This run uses the ASAP7 PDK with modified .lib files. The gates' delay, capacitance and power values were changed, so the results differ from those of the original ASAP7. The other PDK files (.lef, .gds, wire RC) are unchanged.

$ cat src/rtl/seq_det_pkg.sv
// Shared definitions for the serial pattern detector and its match logger.
// Holds default widths/depth and the detector's state encodings.
package seq_det_pkg;

    localparam int unsigned IDX_W_DEF = 16;
    localparam int unsigned CNT_W_DEF = 16;
    localparam int unsigned DEPTH_DEF = 8;

    // Detector FSM encodings, kept here so both blocks agree on them.
    typedef enum logic [1:0] {
        StIdle   = 2'd0,
        StState1 = 2'd1,
        StState2 = 2'd2,
        StState3 = 2'd3
    } det_state_e;

endpackage

$ cat src/rtl/sync_fifo.sv
// Pointer-based synchronous FIFO, DEPTH x WIDTH, no combinational bypass.
// Ports:
//   clk, reset       clock and synchronous active-high reset
//   push, wdata      write request and data (accepted if not full, or full with pop)
//   pop              read request (ignored when empty)
//   rdata            head entry
//   full, empty      status flags
//   level            entries currently held
module sync_fifo
    import seq_det_pkg::*;
#(
    parameter int unsigned DEPTH = DEPTH_DEF,
    parameter int unsigned WIDTH = IDX_W_DEF,
    localparam int unsigned AW   = $clog2(DEPTH)
) (
    input  logic             clk,
    input  logic             reset,
    input  logic             push,
    input  logic             pop,
    input  logic [WIDTH-1:0] wdata,
    output logic [WIDTH-1:0] rdata,
    output logic             full,
    output logic             empty,
    output logic [AW:0]      level
);

    logic [WIDTH-1:0] mem_q [DEPTH];
    // Extra MSB on each pointer distinguishes full from empty.
    logic [AW:0]      wr_ptr_q;
    logic [AW:0]      rd_ptr_q;
    logic             do_push;
    logic             do_pop;

    assign empty   = (wr_ptr_q == rd_ptr_q);
    assign full    = (wr_ptr_q[AW] != rd_ptr_q[AW]) &&
                     (wr_ptr_q[AW-1:0] == rd_ptr_q[AW-1:0]);
    assign do_pop  = pop & ~empty;
    // A pop frees the head slot this cycle, so a push into a full FIFO is allowed.
    assign do_push = push & (~full | do_pop);
    assign level   = wr_ptr_q - rd_ptr_q;
    assign rdata   = mem_q[rd_ptr_q[AW-1:0]];

    always_ff @(posedge clk) begin
        if (reset) begin
            wr_ptr_q <= '0;
            rd_ptr_q <= '0;
        end else begin
            if (do_push) wr_ptr_q <= wr_ptr_q + (AW + 1)'(1);
            if (do_pop)  rd_ptr_q <= rd_ptr_q + (AW + 1)'(1);
        end
    end

    always_ff @(posedge clk) begin
        if (do_push) mem_q[wr_ptr_q[AW-1:0]] <= wdata;
    end

endmodule

$ cat src/rtl/seq_match_logger.sv
// Match logger for the serial pattern detector: timestamps each match with the
// bit index at which it completed, buffers stamps in a FIFO drained by a
// valid/ready consumer, and keeps saturating match/drop statistics.
// Ports:
//   clk, reset        clock and synchronous active-high reset
//   en                bit-valid qualifier; bit index advances when high
//   det_in            detector match flag (counted only with en)
//   clear_stats       clears match_count, drop_count, overflow
//   m_valid, m_ready  FIFO head handshake
//   m_index           oldest unread stamp
//   fifo_level        entries held
//   match_count       saturating count of matches
//   drop_count        saturating count of matches lost to a full FIFO
//   overflow          sticky drop flag
module seq_match_logger
    import seq_det_pkg::*;
#(
    parameter int unsigned IDX_W = IDX_W_DEF,
    parameter int unsigned CNT_W = CNT_W_DEF,
    parameter int unsigned DEPTH = DEPTH_DEF
) (
    input  logic                   clk,
    input  logic                   reset,
    input  logic                   en,
    input  logic                   det_in,
    input  logic                   clear_stats,
    output logic                   m_valid,
    input  logic                   m_ready,
    output logic [IDX_W-1:0]       m_index,
    output logic [$clog2(DEPTH):0] fifo_level,
    output logic [CNT_W-1:0]       match_count,
    output logic [CNT_W-1:0]       drop_count,
    output logic                   overflow
);

    logic [IDX_W-1:0] idx_q;
    logic [CNT_W-1:0] match_count_q, match_count_d;
    logic [CNT_W-1:0] drop_count_q, drop_count_d;
    logic             overflow_q, overflow_d;
    logic             match;
    logic             pop;
    logic             drop;
    logic             full;
    logic             empty;

    assign match   = det_in & en;
    assign m_valid = ~empty;
    assign pop     = m_valid & m_ready;
    assign drop    = match & full & ~pop;

    // The FIFO itself refuses the push when full without a pop.
    sync_fifo #(
        .DEPTH(DEPTH),
        .WIDTH(IDX_W)
    ) u_fifo (
        .clk   (clk),
        .reset (reset),
        .push  (match),
        .pop   (pop),
        .wdata (idx_q),
        .rdata (m_index),
        .full  (full),
        .empty (empty),
        .level (fifo_level)
    );

    // Clear takes priority over a coincident match; the FIFO is unaffected by clear.
    always_comb begin
        match_count_d = match_count_q;
        drop_count_d  = drop_count_q;
        overflow_d    = overflow_q;
        if (clear_stats) begin
            match_count_d = '0;
            drop_count_d  = '0;
            overflow_d    = 1'b0;
        end else if (match) begin
            if (match_count_q != '1) match_count_d = match_count_q + CNT_W'(1);
            if (drop) begin
                if (drop_count_q != '1) drop_count_d = drop_count_q + CNT_W'(1);
                overflow_d = 1'b1;
            end
        end
    end

    always_ff @(posedge clk) begin
        if (reset) begin
            idx_q         <= '0;
            match_count_q <= '0;
            drop_count_q  <= '0;
            overflow_q    <= 1'b0;
        end else begin
            if (en) idx_q <= idx_q + IDX_W'(1);
            match_count_q <= match_count_d;
            drop_count_q  <= drop_count_d;
            overflow_q    <= overflow_d;
        end
    end

    assign match_count = match_count_q;
    assign drop_count  = drop_count_q;
    assign overflow    = overflow_q;

endmodule

$ cat config.mk
export PLATFORM = asap7
export DESIGN_NAME = seq_match_logger
export DESIGN_NICKNAME = d
export VERILOG_FILES = /design/src/rtl/seq_det_pkg.sv /design/src/rtl/sync_fifo.sv /design/src/rtl/seq_match_logger.sv
export SDC_FILE = /design/constraint.sdc
export NUM_CORES = 1
export LEC_CHECK = 0
export ABC_CLOCK_PERIOD_IN_PS = 730
export BC_NLDM_LIB_FILES = /design/modified/asap7sc7p5t_AO_RVT_FF_nldm_211120.lib /design/modified/asap7sc7p5t_INVBUF_RVT_FF_nldm_220122.lib /design/modified/asap7sc7p5t_OA_RVT_FF_nldm_211120.lib /design/modified/asap7sc7p5t_SIMPLE_RVT_FF_nldm_211120.lib /design/modified/asap7sc7p5t_SEQ_RVT_FF_nldm_220123.lib
export BUFFER_PORTS_ARGS = -buffer_cell BUFx3_ASAP7_75t_R
export CAP_MARGIN = 20
export CORE_UTILIZATION = 45
export CORNER = BC
export DETAILED_ROUTE_END_ITERATION = 16
export SETUP_SLACK_MARGIN = 40.0
export SLEW_MARGIN = 20
export SYNTH_ARGS = -nofsm -noshare
export SYNTH_HDL_FRONTEND = slang
export SYNTH_SLANG_ARGS = --single-unit
export TNS_END_PERCENT = 5
$ cat constraint.sdc
# times in ps, capacitances in fF
create_clock -name clk -period 730 [get_ports clk]
set_input_delay 36.5 -clock clk [delete_from_list [all_inputs] [get_ports clk]]
set_output_delay 36.5 -clock clk [all_outputs]
set_load 5 [all_outputs]
$ cat asap7_excerpts/config.mk
# Some lines of asap7/config.mk
# The design's config.mk overrides what is set with ?=.
export DONT_USE_CELLS          = *x1p*_ASAP7* *xp*_ASAP7*
export DONT_USE_CELLS          += SDF* ICG*
export IO_PLACER_H             ?= M4
export IO_PLACER_V             ?= M5
export MIN_ROUTING_LAYER       ?= M2
export MIN_CLK_ROUTING_LAYER   ?= M4
export MAX_ROUTING_LAYER       ?= M7
$ cat asap7_excerpts/tech.lef
# Some lines of asap7/lef/asap7_tech_1x_201209.lef
LAYER M1
  TYPE ROUTING ;
  DIRECTION VERTICAL ;
  PITCH 0.036 ;
  WIDTH 0.018 ;
END M1
LAYER M2
  TYPE ROUTING ;
  DIRECTION HORIZONTAL ;
  WIDTH 0.018 ;
  PITCH 0.045 0.036 ;
END M2
LAYER M3
  TYPE ROUTING ;
  DIRECTION VERTICAL ;
  PITCH 0.036 ;
  WIDTH 0.018 ;
END M3
LAYER M4
  TYPE ROUTING ;
  DIRECTION HORIZONTAL ;
  PITCH 0.048 ;
  WIDTH 0.024 ;
END M4
LAYER M5
  TYPE ROUTING ;
  DIRECTION VERTICAL ;
  PITCH 0.048 ;
  WIDTH 0.024 ;
END M5
LAYER M6
  TYPE ROUTING ;
  DIRECTION HORIZONTAL ;
  PITCH 0.064 ;
  WIDTH 0.032 ;
END M6
LAYER M7
  TYPE ROUTING ;
  DIRECTION VERTICAL ;
  PITCH 0.064 ;
  WIDTH 0.032 ;
  TYPE ROUTING ;
  DIRECTION VERTICAL ;
END M7
# Some lines of asap7/lef/asap7sc7p5t_28_R_1x_220121a.lef
SITE asap7sc7p5t
  CLASS CORE ;
  SIZE 0.054 BY 0.270 ;
END asap7sc7p5t
$ cat asap7_excerpts/setRC.tcl
# Some lines of asap7/setRC.tcl
# Resistance in kohm and capacitance in fF, per um of wire. Final timing uses extracted values instead.
set_layer_rc -layer M2 -resistance 4.62311E-02 -capacitance 1.84542E-01
set_layer_rc -layer M3 -resistance 3.63251E-02 -capacitance 1.53955E-01
set_layer_rc -layer M4 -resistance 2.03083E-02 -capacitance 1.89434E-01
set_layer_rc -layer M5 -resistance 1.93005E-02 -capacitance 1.71593E-01
set_layer_rc -layer M6 -resistance 1.18619E-02 -capacitance 1.76146E-01
set_layer_rc -layer M7 -resistance 1.25311E-02 -capacitance 1.47030E-01
set_wire_rc -signal -resistance 3.23151E-02 -capacitance 1.73323E-01
set_wire_rc -clock -resistance 5.13971E-02 -capacitance 1.44549E-01
$ cat asap7_excerpts/modified/cells.lib
/* Modified .lib (not the original ASAP7 values) */
/* Excerpt of the modified library that the flow read. It holds, for a selection of cell families,
   the type with the most total area after synthesis of run 1. Some cells of the worst setup path
   after layout of run 1 are included. Some of that path's arcs have their delay table, with only
   the index points near the path's slews and loads. Of an arc's conditions, only those that set its
   delay on the path are kept. Further tables are examples, with their first few index points only.
   Units and nominal conditions, the same in each file, are given once. Other cells, attributes and
   tables are omitted. */
/* /design/modified/asap7sc7p5t_AO_RVT_FF_nldm_211120.lib (modified) */
library (asap7sc7p5t_AO_RVT_FF_nldm_211120) {
  delay_model : table_lookup;
  capacitive_load_unit (1,ff);
  leakage_power_unit : "1pW";
  time_unit : "1ps";
  voltage_unit : "1V";
  nom_voltage : 0.77;
  lu_table_template (delay_template_7x7_x1) {
    variable_1 : input_net_transition;
    variable_2 : total_output_net_capacitance;
  }
  power_lut_template (power_template_7x7_x1) {
    variable_1 : input_transition_time;
    variable_2 : total_output_net_capacitance;
  }
  cell (AOI21x1_ASAP7_75t_R) {
    area : 0.11664;
    leakage_power () {
      value : 130.884;
    }
    pin (Y) {
      direction : output;
      function : "(!A1 * !B) + (!A2 * !B)";
      timing () {
        related_pin : "A1";
        timing_sense : negative_unate;
        timing_type : combinational;
        cell_rise (delay_template_7x7_x1) {
          index_1 ("5, 10");
          index_2 ("0.36, 0.72");
          values ( \
            "6.26655, 7.35459", \
            "7.25377, 8.46334" \
          );
        }
      }
      internal_power () {
        related_pin : "B";
        when : "(!A1 * !A2)";
        rise_power (power_template_7x7_x1) {
          index_1 ("5, 10");
          index_2 ("0.36, 0.72, 1.44");
          values ( \
            "0.34104, 0.346061, 0.35128", \
            "0.335301, 0.338086, 0.343" \
          );
        }
      }
    }
    pin (A1) {
      direction : input;
      capacitance : 1.06622;
      rise_capacitance : 1.05202;
      fall_capacitance : 1.06622;
    }
    pin (A2) {
      direction : input;
      capacitance : 0.937202;
      rise_capacitance : 0.936402;
      fall_capacitance : 0.937202;
    }
    pin (B) {
      direction : input;
      capacitance : 1.06779;
      rise_capacitance : 1.06779;
      fall_capacitance : 1.06565;
    }
  }
}
/* /design/modified/asap7sc7p5t_INVBUF_RVT_FF_nldm_220122.lib (modified) */
library (asap7sc7p5t_INVBUF_RVT_FF_nldm_211120) {
  lu_table_template (delay_template_7x7_x1) {
    variable_1 : input_net_transition;
    variable_2 : total_output_net_capacitance;
  }
  cell (BUFx2_ASAP7_75t_R) {
    area : 0.0729;
    leakage_power () {
      value : 153.952;
    }
    pin (Y) {
      direction : output;
      function : "A";
    }
    pin (A) {
      direction : input;
      capacitance : 0.403929;
      rise_capacitance : 0.403929;
      fall_capacitance : 0.403694;
    }
  }
  cell (BUFx3_ASAP7_75t_R) {
    area : 0.08748;
    pin (Y) {
      direction : output;
      function : "A";
      timing () {
        related_pin : "A";
        timing_sense : positive_unate;
        timing_type : combinational;
        cell_fall (delay_template_7x7_x1) {
          index_1 ("5, 10, 20, 40, 80, 160");
          index_2 ("2.88, 5.76, 11.52, 23.04, 46.08");
          values ( \
            "12.2693, 14.6869, 18.9568, 27.0346, 42.9628", \
            "13.7067, 16.1183, 20.3899, 28.4799, 44.4153", \
            "16.4484, 18.8644, 23.1475, 31.231, 47.1495", \
            "20.6422, 23.1655, 27.5328, 35.6546, 51.5816", \
            "26.5207, 29.1876, 33.6573, 41.8417, 57.8051", \
            "34.5722, 37.5106, 42.2257, 50.4598, 66.3135" \
          );
        }
      }
    }
    pin (A) {
      direction : input;
      capacitance : 0.485459;
      rise_capacitance : 0.485356;
      fall_capacitance : 0.485459;
    }
  }
  cell (INVx1_ASAP7_75t_R) {
    area : 0.04374;
    leakage_power () {
      value : 42.7272;
    }
    pin (Y) {
      direction : output;
      function : "!A";
      timing () {
        related_pin : "A";
        timing_sense : negative_unate;
        timing_type : combinational;
        cell_rise (delay_template_7x7_x1) {
          index_1 ("5, 10");
          index_2 ("0.72, 1.44, 2.88");
          values ( \
            "6.22915, 8.5977, 13.2357", \
            "8.00181, 10.6146, 15.2317" \
          );
        }
      }
    }
    pin (A) {
      direction : input;
      capacitance : 0.60167;
      rise_capacitance : 0.601637;
      fall_capacitance : 0.60167;
    }
  }
}
/* /design/modified/asap7sc7p5t_OA_RVT_FF_nldm_211120.lib (modified) */
library (asap7sc7p5t_OA_RVT_FF_nldm_211120) {
  lu_table_template (delay_template_7x7_x1) {
    variable_1 : input_net_transition;
    variable_2 : total_output_net_capacitance;
  }
  cell (OA211x2_ASAP7_75t_R) {
    area : 0.11664;
    pin (Y) {
      direction : output;
      function : "(A1 * B * C) + (A2 * B * C)";
      timing () {
        related_pin : "A2";
        timing_sense : positive_unate;
        timing_type : combinational;
        cell_fall (delay_template_7x7_x1) {
          index_1 ("40, 80, 160, 320");
          index_2 ("1.44, 2.88");
          values ( \
            "43.8665, 47.625", \
            "55.3134, 59.3023", \
            "71.8681, 76.2254", \
            "96.2989, 101.121" \
          );
        }
      }
    }
    pin (A1) {
      direction : input;
      capacitance : 0.432933;
      rise_capacitance : 0.429311;
      fall_capacitance : 0.432933;
    }
    pin (A2) {
      direction : input;
      capacitance : 0.456335;
      rise_capacitance : 0.456054;
      fall_capacitance : 0.456335;
    }
    pin (B) {
      direction : input;
      capacitance : 0.349614;
      rise_capacitance : 0.349614;
      fall_capacitance : 0.344233;
    }
    pin (C) {
      direction : input;
      capacitance : 0.357809;
      rise_capacitance : 0.357809;
      fall_capacitance : 0.351314;
    }
  }
  cell (OA21x2_ASAP7_75t_R) {
    area : 0.10206;
    leakage_power () {
      value : 155.095;
    }
    pin (Y) {
      direction : output;
      function : "(A1 * B) + (A2 * B)";
      timing () {
        related_pin : "B";
        timing_sense : positive_unate;
        timing_type : combinational;
        when : "(A1 * A2)";
        cell_fall (delay_template_7x7_x1) {
          index_1 ("5, 10, 20");
          index_2 ("1.44, 2.88");
          values ( \
            "16.9561, 19.7902", \
            "19.2239, 22.0229", \
            "23.3821, 26.2318" \
          );
        }
      }
    }
    pin (A1) {
      direction : input;
      capacitance : 0.494686;
      rise_capacitance : 0.488096;
      fall_capacitance : 0.494686;
    }
    pin (A2) {
      direction : input;
      capacitance : 0.518792;
      rise_capacitance : 0.518792;
      fall_capacitance : 0.518737;
    }
    pin (B) {
      direction : input;
      capacitance : 0.509057;
      rise_capacitance : 0.509057;
      fall_capacitance : 0.503402;
    }
  }
}
/* /design/modified/asap7sc7p5t_SIMPLE_RVT_FF_nldm_211120.lib (modified) */
library (asap7sc7p5t_SIMPLE_RVT_FF_nldm_250407) {
  lu_table_template (delay_template_7x7) {
    variable_1 : input_net_transition;
    variable_2 : total_output_net_capacitance;
  }
  power_lut_template (power_template_7x7) {
    variable_1 : input_transition_time;
    variable_2 : total_output_net_capacitance;
  }
  cell (AND2x2_ASAP7_75t_R) {
    area : 0.08748;
    cell_leakage_power : 109.667;
    leakage_power () {
      value : 109.667;
    }
    pin (Y) {
      direction : output;
      function : "(A * B)";
      timing () {
        related_pin : "A";
        timing_sense : positive_unate;
        timing_type : combinational;
        cell_rise (delay_template_7x7) {
          index_1 ("5, 10");
          index_2 ("1.44, 2.88");
          values ( \
            "19.2043, 22.4927", \
            "20.4862, 23.7714" \
          );
        }
      }
    }
    pin (A) {
      direction : input;
      capacitance : 0.446766;
      rise_capacitance : 0.446766;
      fall_capacitance : 0.437846;
    }
    pin (B) {
      direction : input;
      capacitance : 0.455839;
      rise_capacitance : 0.45515;
      fall_capacitance : 0.455839;
    }
  }
  cell (FAx1_ASAP7_75t_R) {
    area : 0.20412;
    cell_leakage_power : 183.242;
    leakage_power () {
      value : 183.242;
    }
    pin (CON) {
      direction : output;
      function : "(!A * !B) + (!A * !CI) + (!B * !CI)";
      timing () {
        related_pin : "A";
        timing_sense : negative_unate;
        timing_type : combinational;
        cell_rise (delay_template_7x7) {
          index_1 ("5, 10, 20");
          index_2 ("0.72, 1.44");
          values ( \
            "21.3501, 27.0955", \
            "23.4086, 29.1734", \
            "27.1743, 32.9387" \
          );
        }
      }
    }
    pin (SN) {
      direction : output;
      function : "(A * B * !CI) + (A * !B * CI) + (!A * B * CI) + (!A * !B * !CI)";
    }
    pin (A) {
      direction : input;
      capacitance : 1.67549;
      rise_capacitance : 1.67549;
      fall_capacitance : 1.67395;
    }
    pin (B) {
      direction : input;
      capacitance : 1.83842;
      rise_capacitance : 1.83574;
      fall_capacitance : 1.83842;
    }
    pin (CI) {
      direction : input;
      capacitance : 1.35406;
      rise_capacitance : 1.35221;
      fall_capacitance : 1.35406;
    }
  }
  cell (NAND2x1_ASAP7_75t_R) {
    area : 0.08748;
    cell_leakage_power : 78.1344;
    leakage_power () {
      value : 78.1344;
    }
    pin (Y) {
      direction : output;
      function : "(!A) + (!B)";
      timing () {
        related_pin : "A";
        timing_sense : negative_unate;
        timing_type : combinational;
        cell_rise (delay_template_7x7) {
          index_1 ("5, 10");
          index_2 ("0.72, 1.44, 2.88");
          values ( \
            "9.46103, 11.9038, 16.6521", \
            "11.4607, 13.918, 18.6987" \
          );
        }
      }
      internal_power () {
        related_pin : "B";
        rise_power (power_template_7x7) {
          index_1 ("5, 10");
          index_2 ("0.72, 1.44");
          values ( \
            "0.32633, 0.356784", \
            "0.297632, 0.324054" \
          );
        }
      }
    }
    pin (A) {
      direction : input;
      capacitance : 1.1653;
      rise_capacitance : 1.1653;
      fall_capacitance : 1.12893;
    }
    pin (B) {
      direction : input;
      capacitance : 1.16699;
      rise_capacitance : 1.16526;
      fall_capacitance : 1.16699;
    }
  }
  cell (NOR2x1_ASAP7_75t_R) {
    area : 0.08748;
    cell_leakage_power : 86.6998;
    leakage_power () {
      value : 86.6998;
    }
    pin (Y) {
      direction : output;
      function : "(!A * !B)";
      timing () {
        related_pin : "A";
        timing_sense : negative_unate;
        timing_type : combinational;
        cell_rise (delay_template_7x7) {
          index_1 ("5, 10, 20");
          index_2 ("0.72, 1.44");
          values ( \
            "9.40427, 12.0226", \
            "11.0935, 13.7954", \
            "13.2697, 16.4911" \
          );
        }
      }
    }
    pin (A) {
      direction : input;
      capacitance : 0.871552;
      rise_capacitance : 0.8422;
      fall_capacitance : 0.871552;
    }
    pin (B) {
      direction : input;
      capacitance : 0.883352;
      rise_capacitance : 0.883352;
      fall_capacitance : 0.881784;
    }
  }
  cell (OR3x1_ASAP7_75t_R) {
    area : 0.08748;
    cell_leakage_power : 133.236;
    leakage_power () {
      value : 133.236;
    }
    pin (Y) {
      direction : output;
      function : "(A) + (B) + (C)";
      timing () {
        related_pin : "B";
        timing_sense : positive_unate;
        timing_type : combinational;
        cell_fall (delay_template_7x7) {
          index_1 ("5, 10, 20");
          index_2 ("0.72, 1.44");
          values ( \
            "20.5621, 23.3061", \
            "21.694, 24.4309", \
            "24.048, 26.7826" \
          );
        }
      }
    }
    pin (A) {
      direction : input;
      capacitance : 0.529493;
      rise_capacitance : 0.529493;
      fall_capacitance : 0.528498;
    }
    pin (B) {
      direction : input;
      capacitance : 0.496681;
      rise_capacitance : 0.487183;
      fall_capacitance : 0.496681;
    }
    pin (C) {
      direction : input;
      capacitance : 0.523477;
      rise_capacitance : 0.512862;
      fall_capacitance : 0.523477;
    }
  }
  cell (XNOR2x2_ASAP7_75t_R) {
    area : 0.16038;
    cell_leakage_power : 160.54;
    leakage_power () {
      value : 160.54;
    }
    pin (Y) {
      direction : output;
      function : "(A * B) + (!A * !B)";
      timing () {
        related_pin : "A";
        timing_sense : non_unate;
        timing_type : combinational;
        cell_rise (delay_template_7x7) {
          index_1 ("5, 10, 20");
          index_2 ("1.44, 2.88");
          values ( \
            "27.1632, 30.1335", \
            "28.6768, 31.6542", \
            "31.3259, 34.2995" \
          );
        }
      }
    }
    pin (A) {
      direction : input;
      capacitance : 0.81168;
      rise_capacitance : 0.806873;
      fall_capacitance : 0.81168;
    }
    pin (B) {
      direction : input;
      capacitance : 0.760755;
      rise_capacitance : 0.760755;
      fall_capacitance : 0.688663;
    }
  }
}
/* /design/modified/asap7sc7p5t_SEQ_RVT_FF_nldm_220123.lib (modified) */
library (asap7sc7p5t_SEQ_RVT_FF_nldm_220123) {
  lu_table_template (delay_template_7x7) {
    variable_1 : input_net_transition;
    variable_2 : total_output_net_capacitance;
  }
  power_lut_template (passive_power_template_7x1) {
    variable_1 : input_transition_time;
  }
  cell (DFFHQNx1_ASAP7_75t_R) {
    area : 0.2916;
    leakage_power () {
      value : 268.242;
    }
    pin (QN) {
      direction : output;
      function : "IQN";
    }
    pin (CLK) {
      direction : input;
      capacitance : 0.365407;
      rise_capacitance : 0.362214;
      fall_capacitance : 0.365407;
      internal_power () {
        when : "(!D * !QN)";
        fall_power (passive_power_template_7x1) {
          index_1 ("5, 10, 20");
          values ( \
            "0.795632, 0.78921, 0.783494" \
          );
        }
      }
    }
    pin (D) {
      direction : input;
      capacitance : 0.434945;
      rise_capacitance : 0.434945;
      fall_capacitance : 0.433479;
    }
    ff (IQN,IQNN) {
      clocked_on : "CLK";
      next_state : "!D";
    }
  }
  cell (DFFHQNx2_ASAP7_75t_R) {
    area : 0.30618;
    pin (QN) {
      direction : output;
      function : "IQN";
      timing () {
        related_pin : "CLK";
        timing_sense : non_unate;
        timing_type : rising_edge;
        cell_fall (delay_template_7x7) {
          index_1 ("5, 10, 20");
          index_2 ("23.04, 46.08, 92.16");
          values ( \
            "102.738, 140.837, 213.828", \
            "104.853, 142.895, 215.891", \
            "108.544, 146.587, 219.583" \
          );
        }
      }
    }
    pin (CLK) {
      direction : input;
      capacitance : 0.365371;
      rise_capacitance : 0.36219;
      fall_capacitance : 0.365371;
    }
    pin (D) {
      direction : input;
      capacitance : 0.435087;
      rise_capacitance : 0.435087;
      fall_capacitance : 0.433602;
    }
    ff (IQN,IQNN) {
      clocked_on : "CLK";
      next_state : "!D";
    }
  }
}
# results with the modified .lib
### Use of the excerpt's cells after synthesis of run 1

Instances and area:

| cell | number | total area (um^2) |
|---|---|---|
| DFFHQNx1 | 188 | 54.821 |
| AOI21x1 | 87 | 10.148 |
| NAND2x1 | 112 | 9.798 |
| AND2x2 | 102 | 8.923 |
| OA21x2 | 70 | 7.144 |
| OA211x2 | 53 | 6.182 |
| BUFx2 | 60 | 4.374 |
| INVx1 | 95 | 4.155 |
| OR3x1 | 33 | 2.887 |
| XNOR2x2 | 14 | 2.245 |
| BUFx3 | 20 | 1.750 |
| NOR2x1 | 11 | 0.962 |
| FAx1 | 2 | 0.408 |
| other types (19) | 172 | 19.173 |
| total | 1019 | 132.970 |

### Cell delays on the worst setup path of the routed design of run 1

With extracted wires. A load is pins plus wire; the timer also models wire resistance, so a delay can differ from the table's value at that load.

| launch | value |
|---|---|
| kind | register -> output |
| clock arrival at the launching flip-flop | 48.8 ps |

Arc by arc:

| cell | pins | transitions | input wire delay (ps) | slew at the input (ps) | fanout | load (fF) | arc delay (ps) |
|---|---|---|---|---|---|---|---|
| DFFHQNx2 | CLK->QN | rise->fall | 0.0 | 10.3 | 32 | 28.66 | 109.9 |
| BUFx3 | A->Y | fall->fall | 10.8 | 125.9 | 50 | 45.52 | 46.4 |
| OA211x2 | A2->Y | fall->fall | 32.8 | 124.4 | 1 | 1.31 | 64.1 |
| OR3x1 | B->Y | fall->fall | 0.3 | 18.9 | 1 | 0.57 | 23.2 |
| OA21x2 | B->Y | fall->fall | 0.0 | 10.9 | 1 | 1.26 | 19.2 |
| BUFx3 | A->Y | fall->fall | 0.2 | 13.7 | 1 | 5.34 | 16.5 |

| at the end point | value |
|---|---|
| arrival | 372.9 ps |
| required time | 693.5 ps |
| path slack | 320.6 ps |

# results with the modified .lib
==> results of run 1 <==
[tightest hold or removal path: stages]
cell and delay (ps):
BUFx2 9, BUFx3 12, NOR3x1 12
[metal layers]
layer | GRT usage | share of wire | up-vias | routed length, um
M3 | 0.160 | 0.47 | 292 | 1170
M6 | 0 | 0 | 0 | 0
M4 | 0.0199 | 0.053 | 49 | 132
M5 | 0.0194 | 0.019 | 0 | 47
M1 | - | - | 3348 | -
M2 | 0.209 | 0.46 | 4580 | 1140
M7 | 0 | 0 | - | 0
[worst paths after layout]
kind,depth (start not counted),endpoint,startpoint
max,5,m_index[7],register
min,3,u_fifo.rd_ptr_q[1]$_SDFFE_PP0P_,reset
max reg2reg,6,u_fifo.wr_ptr_q[3]$_SDFFE_PP0P_,u_fifo.wr_ptr_q[1]$_SDFFE_PP0P_
min reg2reg,1,u_fifo.mem_q[6][14]$_DFFE_PP_,u_fifo.mem_q[6][14]$_DFFE_PP_
[kinds of logic after synthesis]
| group | share of synthesized area |
|---|---|
| compound gates | 0.220 |
| xor+xnor | 0.0291 |
| fa+ha+maj | 0.00307 |
| buf+inv | 0.0883 |
| flops | 0.412 |
| simple gates | 0.248 |
[repair_timing]
item,4_1_cts,5_1_grt
hold buffers,1,0
endpoints found under the setup margin,0,0
endpoints found under the hold margin,2,0
[power breakdown]
group	internal, uW	leakage, uW	switching (uW)	total [uW]
logic	136	0.0899	78.5	214
clock network	244	0.00959	118	362
registers	493	0.0506	28.1	521
total	873	0.150	224	1100
[through the flow]
step	setup WS (ps)	hold slack, ps	area, um2	utilization
floorplan	457	43.1	133	-
global placement	350	44.0	135	0.463
detailed placement	347	44.6	135	0.463
CTS	317	2.85	141	0.483
global route	304	3.02	141	0.483
finish	321	5.33	141	0.483
[cell usage after synthesis, types with 14 or more instances]
cell      instances  area share
OA21x2           70       0.054
OAI21x1          34       0.030
NAND2x1         112       0.074
XNOR2x2          14       0.017
AOI21x1          87       0.076
OR3x1            33       0.022
AO21x1           20       0.013
DFFHQNx1        188        0.41
OR4x1            22       0.017
AND3x1           24       0.016
OA211x2          53       0.046
BUFx2            60       0.033
OR2x2            26       0.017
BUFx3            20       0.013
AND2x2          102       0.067
INVx1            95       0.031
[flip-flops by register name, indices dropped and copies added, names as in the netlist, named ones only]
signal / count
idx_q: 16
overflow: 1
u_fifo.rd_ptr_q: 4
drop_count: 16
match_count: 16
u_fifo.mem_q: 128
u_fifo.wr_ptr_q: 4
[final cells by class]
type / count / area, um2 / area share
tap: 126 / 3.67 / 0.0261
clock inverter: 11 / 0.787 / 0.00560
sequential: 188 / 54.9 / 0.390
inverter: 96 / 4.24 / 0.0302
multi-input combinational: 647 / 66.4 / 0.472
timing repair buffer: 64 / 5.58 / 0.0397
clock buffer: 21 / 5.12 / 0.0364
[layout by cell type (no fill, tap or decap), types with 2 or more instances in the layout]
cell | netlist | routed
AND3x1 | 24 | 24
NAND2x1 | 112 | 112
OAI21x1 | 34 | 34
OR5x1 | 6 | 6
AND2x2 | 102 | 102
BUFx10 | 0 | 16
INVx2 | 0 | 5
AND5x1 | 4 | 4
XNOR2x2 | 14 | 14
AOI21x1 | 87 | 87
OA21x2 | 70 | 70
OR2x2 | 26 | 26
DFFHQNx1 | 188 | 186
BUFx24 | 0 | 4
XOR2x2 | 9 | 9
AND5x2 | 3 | 3
OR3x1 | 33 | 33
OR4x1 | 22 | 22
FAx1 | 2 | 2
AO21x1 | 20 | 20
INVx4 | 1 | 5
NOR2x1 | 11 | 11
NOR3x1 | 3 | 3
DFFHQNx2 | 0 | 2
BUFx3 | 20 | 63
INVx3 | 0 | 2
INVx1 | 95 | 95
AND4x1 | 8 | 8
OA211x2 | 53 | 53
==> results.ini, run 1 <==
[status]
status=finished clean

[placed_design]
placed_cells=1120
portBuffers=59
dp_hpwl_mm=1.65
gp_congestion=0.539

[clock_tree]
root_buffer=BUFx4
cts-resized-gates=0
cts_setup_buffers=0
cts.sinks=188
numCtsBuffers=17
cts_max_level=4
cts_tree=built
clockBufferDepth=2
clkTransAtPathRegs_ps=11
clk_latency_ps=50

[synth]
ys_seq_area_frac=0.412
syn_area_um2=133
synth_cell_types=32
syn_avg_cell_area_um2=0.130
ys_warn_count=1
synth_seq_cells=188
ys.flop_type=DFFHQNx1
syn_nets=1027
synth-async-reset-ratio=0
synth_cells=1019

[setup_path]
path_delay_family=flip-flops
cp.required_ps=694
ff2ff_setup_slack_ps=347
cp.arrival_ps=373
cp_common_cell=BUFx3
slowest_delay_ps=110
crit_path_cell_trace=BUFx3 -> OA211x2 -> OR3x1 -> OA21x2 -> BUFx3
slowest_stage=DFFHQNx2
critPathLaunchType=register
endpoint_kind=output port
path_max_fanout=50
cp.buffers_inverters=2
path_class=reg -> out

[run]
drv_cap=0

[pwr]
leakage_uw=0.150
p_per_area_nw_per_um2=7800
vdd_ir_drop_max_mv=1.81
total_power_uw=1100

[timing]
max_freq_mhz=2440
worst_pin_slew_ps=171
period_share=0.561
skew_ps=3.44
drv_slew=0
tns_ps=0
max_slew_margin=0.465
rsz0062_at_grt=false
fin_crit_ps=409
setup_viol=0
hold_viol_final=0

[global_routing]
grt_pass1_vias=7420
grt_use_total=0.0836
grt_max_degree=66
grt_pass1_wl_mm=3.89
grt_remaining_overflow=0

[min_path]
hold_class=in -> reg

[routing]
detail-route-antenna-nets=0
vias=8269
drcViolationCount=0
routed_wl_mm=2.49
first_pass_iters=4
wl_per_cell_um=2.16
drt_iter0_markers=197
via_per_inst=7.17

[cells_and_area]
fill_cells=1471
areaGrowthSynthToFinish_pct=5.79
nets=1022
n_antenna_cell=0
final_cells=1153
drive_gt1_frac=0.368

[floorplanning]
die_w_um=19.2
rows=63
die_h_um=19.2
die-area_um2=368
io_pins=60
initial_core_util=0.457
core_area_um2=291

No activity file was read; power rests on OpenSTA's default activity.
==> run 2: changes to the inputs <==
--- a/config.mk
+++ b/config.mk
@@ -5,7 +5,8 @@
 export SDC_FILE = /design/constraint.sdc
 export NUM_CORES = 1
 export LEC_CHECK = 0
-export ABC_CLOCK_PERIOD_IN_PS = 730
+export ABC_AREA = 1
+export ABC_CLOCK_PERIOD_IN_PS = 425
 export BC_NLDM_LIB_FILES = /design/modified/asap7sc7p5t_AO_RVT_FF_nldm_211120.lib /design/modified/asap7sc7p5t_INVBUF_RVT_FF_nldm_220122.lib /design/modified/asap7sc7p5t_OA_RVT_FF_nldm_211120.lib /design/modified/asap7sc7p5t_SIMPLE_RVT_FF_nldm_211120.lib /design/modified/asap7sc7p5t_SEQ_RVT_FF_nldm_220123.lib
 export BUFFER_PORTS_ARGS = -buffer_cell BUFx3_ASAP7_75t_R
 export CAP_MARGIN = 20
==> constraint.sdc (replaced) <==
# times in ps, capacitances in fF
create_clock -name clk -period 425 [get_ports clk]
set_input_delay 21.25 -clock clk [delete_from_list [all_inputs] [get_ports clk]]
set_output_delay 21.25 -clock clk [all_outputs]
set_load 5 [all_outputs]
# results with the modified .lib
==> run 2 against run 1 <==
Sequential share of layout area is 4.2 points lower. Combinational power up 130%. Final area up 12%. Critical path depth increased by 3. Clock-buffer cell count shrank 1.
==> results.ini, run 2 <==
[status]
status=finished clean

[synth]
yosys-top-cells-count=AOI21x1, INVx1, DFFHQNx1, AO21x1, NOR2x1
ys_seq_area_frac=0.369  ; -0.0429
synth_cell_types=31  ; -3.1%
syn_avg_cell_area_um2=0.122  ; -6.2%
synth_area_leaders=DFFHQNx1, AOI21x1, AO21x1
syn_nets=1220  ; +19%
ys_warn_count=1  ; unchanged
ys.flop_type=DFFHQNx1
yosysTopAreaCellShare=0.369  ; -0.0429
synthMostInstantiatedCell=AOI21x1
synth_cells=1212  ; +19%
synth_seq_cells=188  ; unchanged
yosys.area.top_type=DFFHQNx1
synth-async-reset-ratio=0  ; unchanged
syn_area_um2=148  ; +12%

[routing]
drcViolationCount=0  ; unchanged
drt_iter0_markers=165  ; -16%
first_pass_iters=3  ; -1
wl_per_cell_um=2.18  ; +0.75%
vias=9739  ; +18%
detail-route-antenna-nets=0  ; unchanged
via_per_inst=7.09  ; -1.1%
routed_wl_mm=2.99  ; +20%

[floorplanning]
core_area_um2=322  ; +11%
die_w_um=20.2  ; +5.1%
rows=66  ; +4.8%
io_pins=60  ; unchanged
initial_core_util=0.460  ; +0.00376
die-area_um2=406  ; +10%
die_h_um=20.2  ; +5.1%

[setup_path]
cp.arrival_ps=382  ; +9 ps
path_class=reg -> reg
path_delay_family=compound AO/OA/AOI/OAI gates
crit_path_cell_trace=INVx4 -> NAND2x1 -> AOI211x1 -> AO21x1 -> INVx4 -> BUFx6f -> AOI21x1 -> AOI21x1
path_max_fanout=52  ; +4.0%
slowest_stage=DFFHQNx1
cp.buffers_inverters=3  ; +1
critPathLaunchType=register
slowest_delay_ps=76  ; -34 ps
cp.required_ps=457  ; -237 ps
endpoint_kind=register

[placed_design]
post-place-ws_ps=82.6  ; -264 ps
gp_congestion=0.541  ; +0.26%
dpl_cell_area_um2=152  ; +12%
portBuffers=59  ; unchanged
dp_hpwl_mm=1.89  ; +15%

[timing]
skew_ps=4.30  ; +0.855 ps
setup_viol=0  ; unchanged
rsz0062_at_grt=false
max_freq_mhz=2850
fin_crit_ps=350
hold_viol_final=0  ; unchanged
tns_ps=0  ; unchanged
setup_ws_ps=74.6  ; -246 ps
period_share=0.825
max_slew_margin=0.449  ; -0.0161
worst_pin_slew_ps=176  ; +5.16 ps
drv_slew=0  ; unchanged

[cells_and_area]
areaGrowthSynthToFinish_pct=6.05
layout_common_cells=AOI21x1, INVx1, DFFHQNx1
fin_area_um2=157  ; +12%
nets=1236  ; +21%
finish.utilization=0.488  ; +0.00519
drive_gt1_frac=0.141  ; -0.227
n_antenna_cell=0  ; unchanged
mostFrequentLayoutCell=AOI21x1
largest_register_ffs=128  ; unchanged

[clock_tree]
cts.sinks=188  ; unchanged
numCtsBuffers=17  ; unchanged
clk_latency_ps=51  ; about the same
clkTransAtPathRegs_ps=11  ; about the same
cts_tree=built
cts_setup_buffers=0  ; unchanged
root_buffer=BUFx4
cts_max_level=4  ; unchanged
clockBufferDepth=2  ; unchanged

[run]
drv_cap=0  ; unchanged

[global_routing]
top_usage_layer=M2
grt_max_degree=65  ; -1.5%
grt_use_total=0.0910  ; +0.00737
grt_use_m2=0.218  ; +0.00890
grt_util_m4=0.0211  ; +0.00126
use_m3=0.184  ; +0.0239
grt_pass1_vias=8871  ; +20%
grt_pass1_wl_mm=4.67  ; +20%
grt_remaining_overflow=0  ; unchanged

[pwr]
leakage_uw=0.151  ; +0.62%
vdd_ir_drop_max_mv=2.92  ; +61%
total_power_uw=1970  ; +79%
p_per_area_nw_per_um2=12500  ; +60%

[min_path]
hold_class=in -> reg

run 2: cell count changes in the layout (fill, tap and decap cells not counted), moves of 47 or more:
cell	before	now
INVx1	95	207
OA21x2	70	3
OA211x2	53	0
AOI21x1	87	293
AO21x1	20	175
AND2x2	102	6
NAND2x1	112	65
NOR2x1	11	80
run 2: logic make-up (layout without fill, tap and decap cells):
group                      after synthesis  in the layout  synth area share
xor gates and xnor gates                22             22            0.0239
and+or+nand+nor                        192            192             0.119
adders and majority gates                2              2           0.00275
AOI/OAI and AO/OA                      499            499             0.363
buffers and inverters                  309            338             0.121
DFF                                    188            188             0.369
run 2: final timing paths:
kind,from,endpoint,slack [ps],cells past startpoint
hold / removal,clear_stats,match_count[6]$_SDFFE_PP0P_,2,5
setup / recovery,u_fifo.wr_ptr_q[2]$_SDFFE_PP0P_,u_fifo.mem_q[1][10]$_DFFE_PP_,75,8
hold reg to reg,match_count[15]$_SDFFE_PP0P_,match_count[15]$_SDFFE_PP0P_,51,1
setup reg to reg,u_fifo.wr_ptr_q[2]$_SDFFE_PP0P_,u_fifo.mem_q[1][10]$_DFFE_PP_,75,8
run 2: where the power goes:
part           leakage, uW  switching, uW  internal [uW]
Sequential          0.0541           39.9            863
Clock              0.00845            217            359
Combinational       0.0885            261            228
Total                0.151            518           1450
run 2: through the flow:
stage / hold WS, ps / std cells
2_1_floorplan: 31.5 / 1212
3_3_place_gp: 41.6 / 1334
3_5_place_dp: 41.8 / 1334
4_1_cts: 0.713 / 1373
5_1_grt: 0.718 / 1373
6_report: 2.19 / 1373
run 2: final cells by class:
| type | count | area (um2) |
|---|---|---|
| sequential | 188 | 54.8 |
| fill | 1699 | 165 |
| inverter | 211 | 9.35 |
| timing repair buffer | 95 | 8.38 |
| multi-input combinational | 715 | 75.6 |
| tap | 132 | 3.85 |
| clock buffer | 20 | 4.36 |
| clock inverter | 12 | 1.04 |
run 2: timing repair:
action	CTS	global route
endpoints found under the hold margin	20	0
gates resized for setup	0	0
hold buffers	7	0
run 2: per-layer routing:
metal | up-vias | wire length [um]
M3 | 391 | 1470
M1 | 3913 | -
M7 | - | 0
M6 | 0 | 0
M2 | 5390 | 1270
M5 | 0 | 46
M4 | 45 | 204
run 2: worst min-delay path: stages:
cell     delay [ps]
BUFx2             9
BUFx3             9
NOR2x1           12
OAI21x1           9
AOI21x1           6
==> run 3: changes to the inputs <==
--- a/config.mk
+++ b/config.mk
@@ -5,8 +5,8 @@
 export SDC_FILE = /design/constraint.sdc
 export NUM_CORES = 1
 export LEC_CHECK = 0
-export ABC_AREA = 1
-export ABC_CLOCK_PERIOD_IN_PS = 425
+export ABC_AREA = 0
+export ABC_CLOCK_PERIOD_IN_PS = 350
 export BC_NLDM_LIB_FILES = /design/modified/asap7sc7p5t_AO_RVT_FF_nldm_211120.lib /design/modified/asap7sc7p5t_INVBUF_RVT_FF_nldm_220122.lib /design/modified/asap7sc7p5t_OA_RVT_FF_nldm_211120.lib /design/modified/asap7sc7p5t_SIMPLE_RVT_FF_nldm_211120.lib /design/modified/asap7sc7p5t_SEQ_RVT_FF_nldm_220123.lib
 export BUFFER_PORTS_ARGS = -buffer_cell BUFx3_ASAP7_75t_R
 export CAP_MARGIN = 20
==> constraint.sdc (replaced) <==
# times in ps, capacitances in fF
create_clock -name clk -period 350 [get_ports clk]
set_input_delay 17.5 -clock clk [delete_from_list [all_inputs] [get_ports clk]]
set_output_delay 17.5 -clock clk [all_outputs]
set_load 5 [all_outputs]
# results with the modified .lib
==> run 3 against run 2 <==
Sequential power up 18%. Worst hold slack improved by 5.5 ps. Critical path depth fell by 3. First-iteration DRC count is 12% higher. Clock power increased by 15%.
==> results.ini, run 3 (synthesis gave the netlist of run 1 again) <==
[min_path]
hold_class=in -> reg

[routing]
first_pass_iters=3  ; unchanged
drt_iter0_markers=184  ; +12%
routed_wl_mm=2.52  ; -16%
via_per_inst=7.13  ; +0.51%
detail-route-antenna-nets=0  ; unchanged
vias=8463  ; -13%
wl_per_cell_um=2.13  ; -2.5%
drcViolationCount=0  ; unchanged

[clock_tree]
clkTransAtPathRegs_ps=11  ; about the same
clk_latency_ps=50  ; about the same
cts_tree=built
numCtsBuffers=17  ; unchanged
root_buffer=BUFx4
clockBufferDepth=2  ; unchanged
cts.sinks=188  ; unchanged
cts_max_level=4  ; unchanged

[run]
drv_cap=0  ; unchanged

[setup_path]
endpoint_kind=output port
critPathLaunchType=register
path_max_fanout=80  ; +54%
cp.arrival_ps=286  ; -96 ps
path_class=reg -> out
cp.required_ps=333  ; -124 ps

[timing]
max_slew_margin=0.580  ; +0.132
drv_slew=0  ; unchanged
period_share=0.867
setup_viol=0  ; unchanged
worst_pin_slew_ps=134  ; -42.2 ps
fin_crit_ps=304
worst_hold_slack_ps=7.64  ; +5.45 ps
hold_viol_final=0  ; unchanged
rsz0062_at_grt=true
skew_ps=4.21  ; -0.0932 ps
max_freq_mhz=3290
tns_ps=0  ; unchanged

[floorplanning]
rows=63  ; -4.5%
die_h_um=19.2  ; -4.8%
core_area_um2=291  ; -9.7%
io_pins=60  ; unchanged
die_w_um=19.2  ; -4.8%
die-area_um2=368  ; -9.4%
initial_core_util=0.457  ; -0.00376

[global_routing]
grt_util_m4=0.0216  ; +0.000447
grt_remaining_overflow=0  ; unchanged
grt_pass1_wl_mm=3.99  ; -15%
top_usage_layer=M2
grt_use_total=0.0858  ; -0.00520
use_m3=0.162  ; -0.0218
grt_use_m2=0.220  ; +0.00150
grt_pass1_vias=7786  ; -12%
grt_max_degree=81  ; +25%

[cells_and_area]
mostFrequentLayoutCell=DFFHQNx1
n_antenna_cell=0  ; unchanged
largest_register_ffs=128  ; unchanged
fin_area_um2=143  ; -8.9%
nets=1056  ; -15%
layout_common_cells=DFFHQNx1, NAND2x1, AND2x2
areaGrowthSynthToFinish_pct=7.82
drive_gt1_frac=0.390  ; +0.249
finish.utilization=0.492  ; +0.00408

[placed_design]
gp_congestion=0.532  ; -1.6%
portBuffers=59  ; unchanged
dp_hpwl_mm=1.64  ; -13%
dpl_cell_area_um2=137  ; -9.5%

[status]
status=finished clean

[pwr]
vdd_ir_drop_max_mv=4.11  ; +41%
leakage_uw=0.156  ; +3.4%
p_per_area_nw_per_um2=15300  ; +23%

[run 3: cell count changes in the layout (fill, tap and decap cells not counted), sizes merged, moves of 53 or more]
cell,previous run,this run
NOR2,84,11
OA21,3,70
OA211,0,53
INV,223,108
AOI21,293,87
AO21,175,20
AND2,6,102
[run 3: repair_timing]
item                                   4_1_cts  5_1_grt
setup buffers                                0        1
pin swaps                                    2        3
gates cloned                                 0        0
endpoints found under the hold margin       10        0
hold buffers                                 9        0
setup endpoints to repair                   17       18
gates resized for setup                      1        8
[run 3: layer usage]
layer  vias up  wire (um)
M1        3415          -
M2        4702       1160
M3         304       1160
M4          42        165
M5           0         37
M6           0          0
M7           -          0
[run 3: worst paths after layout]
path / from / endpoint / slack, ps / cells after the start
hold reg to reg: u_fifo.mem_q[6][3]$_DFFE_PP_ / u_fifo.mem_q[6][3]$_DFFE_PP_ / 44 / 1
setup / recovery: register / m_index[5] / 46 / 5
setup reg to reg: u_fifo.wr_ptr_q[3]$_SDFFE_PP0P_ / u_fifo.mem_q[4][15]$_DFFE_PP_ / 52 / 5
hold / removal: det_in / match_count[7]$_SDFFE_PP0P_ / 8 / 4
[run 3: critical path: stages (launching register included)]
cell and delay (ps):
DFFHQNx2 57, BUFx6f 31, OA211x2 60, OR3x1 23
OA21x2 18, BUFx3 15
[run 3: metrics by stage]
| stage | total power [uW] | setup WS (ps) | std cells |
|---|---|---|---|
| finish | 2200 | 46.5 | 1187 |
| global placement | 1560 | 58.2 | 1145 |
| global route | 2250 | 35.5 | 1187 |
| floorplan | 1490 | 81.9 | 1019 |
| detailed placement | 1560 | 54.5 | 1145 |
| CTS | 2210 | 32.3 | 1186 |
[run 3: area by class of cell]
type                       instances  area, um2
clock buffer                      19       3.92
clock inverter                    13       1.44
fill                            1520        148
inverter                          96       4.27
multi-input combinational        647       66.5
sequential                       188       54.9
tap                              126       3.67
timing repair buffer              98       8.73
[run 3: report_power, final]
| part | switching [uW] | leakage, uW | internal (uW) | total (uW) |
|---|---|---|---|---|
| clock | 263 | 0.00789 | 396 | 659 |
| combinational | 177 | 0.0977 | 287 | 464 |
| sequential | 46.8 | 0.0506 | 1030 | 1070 |
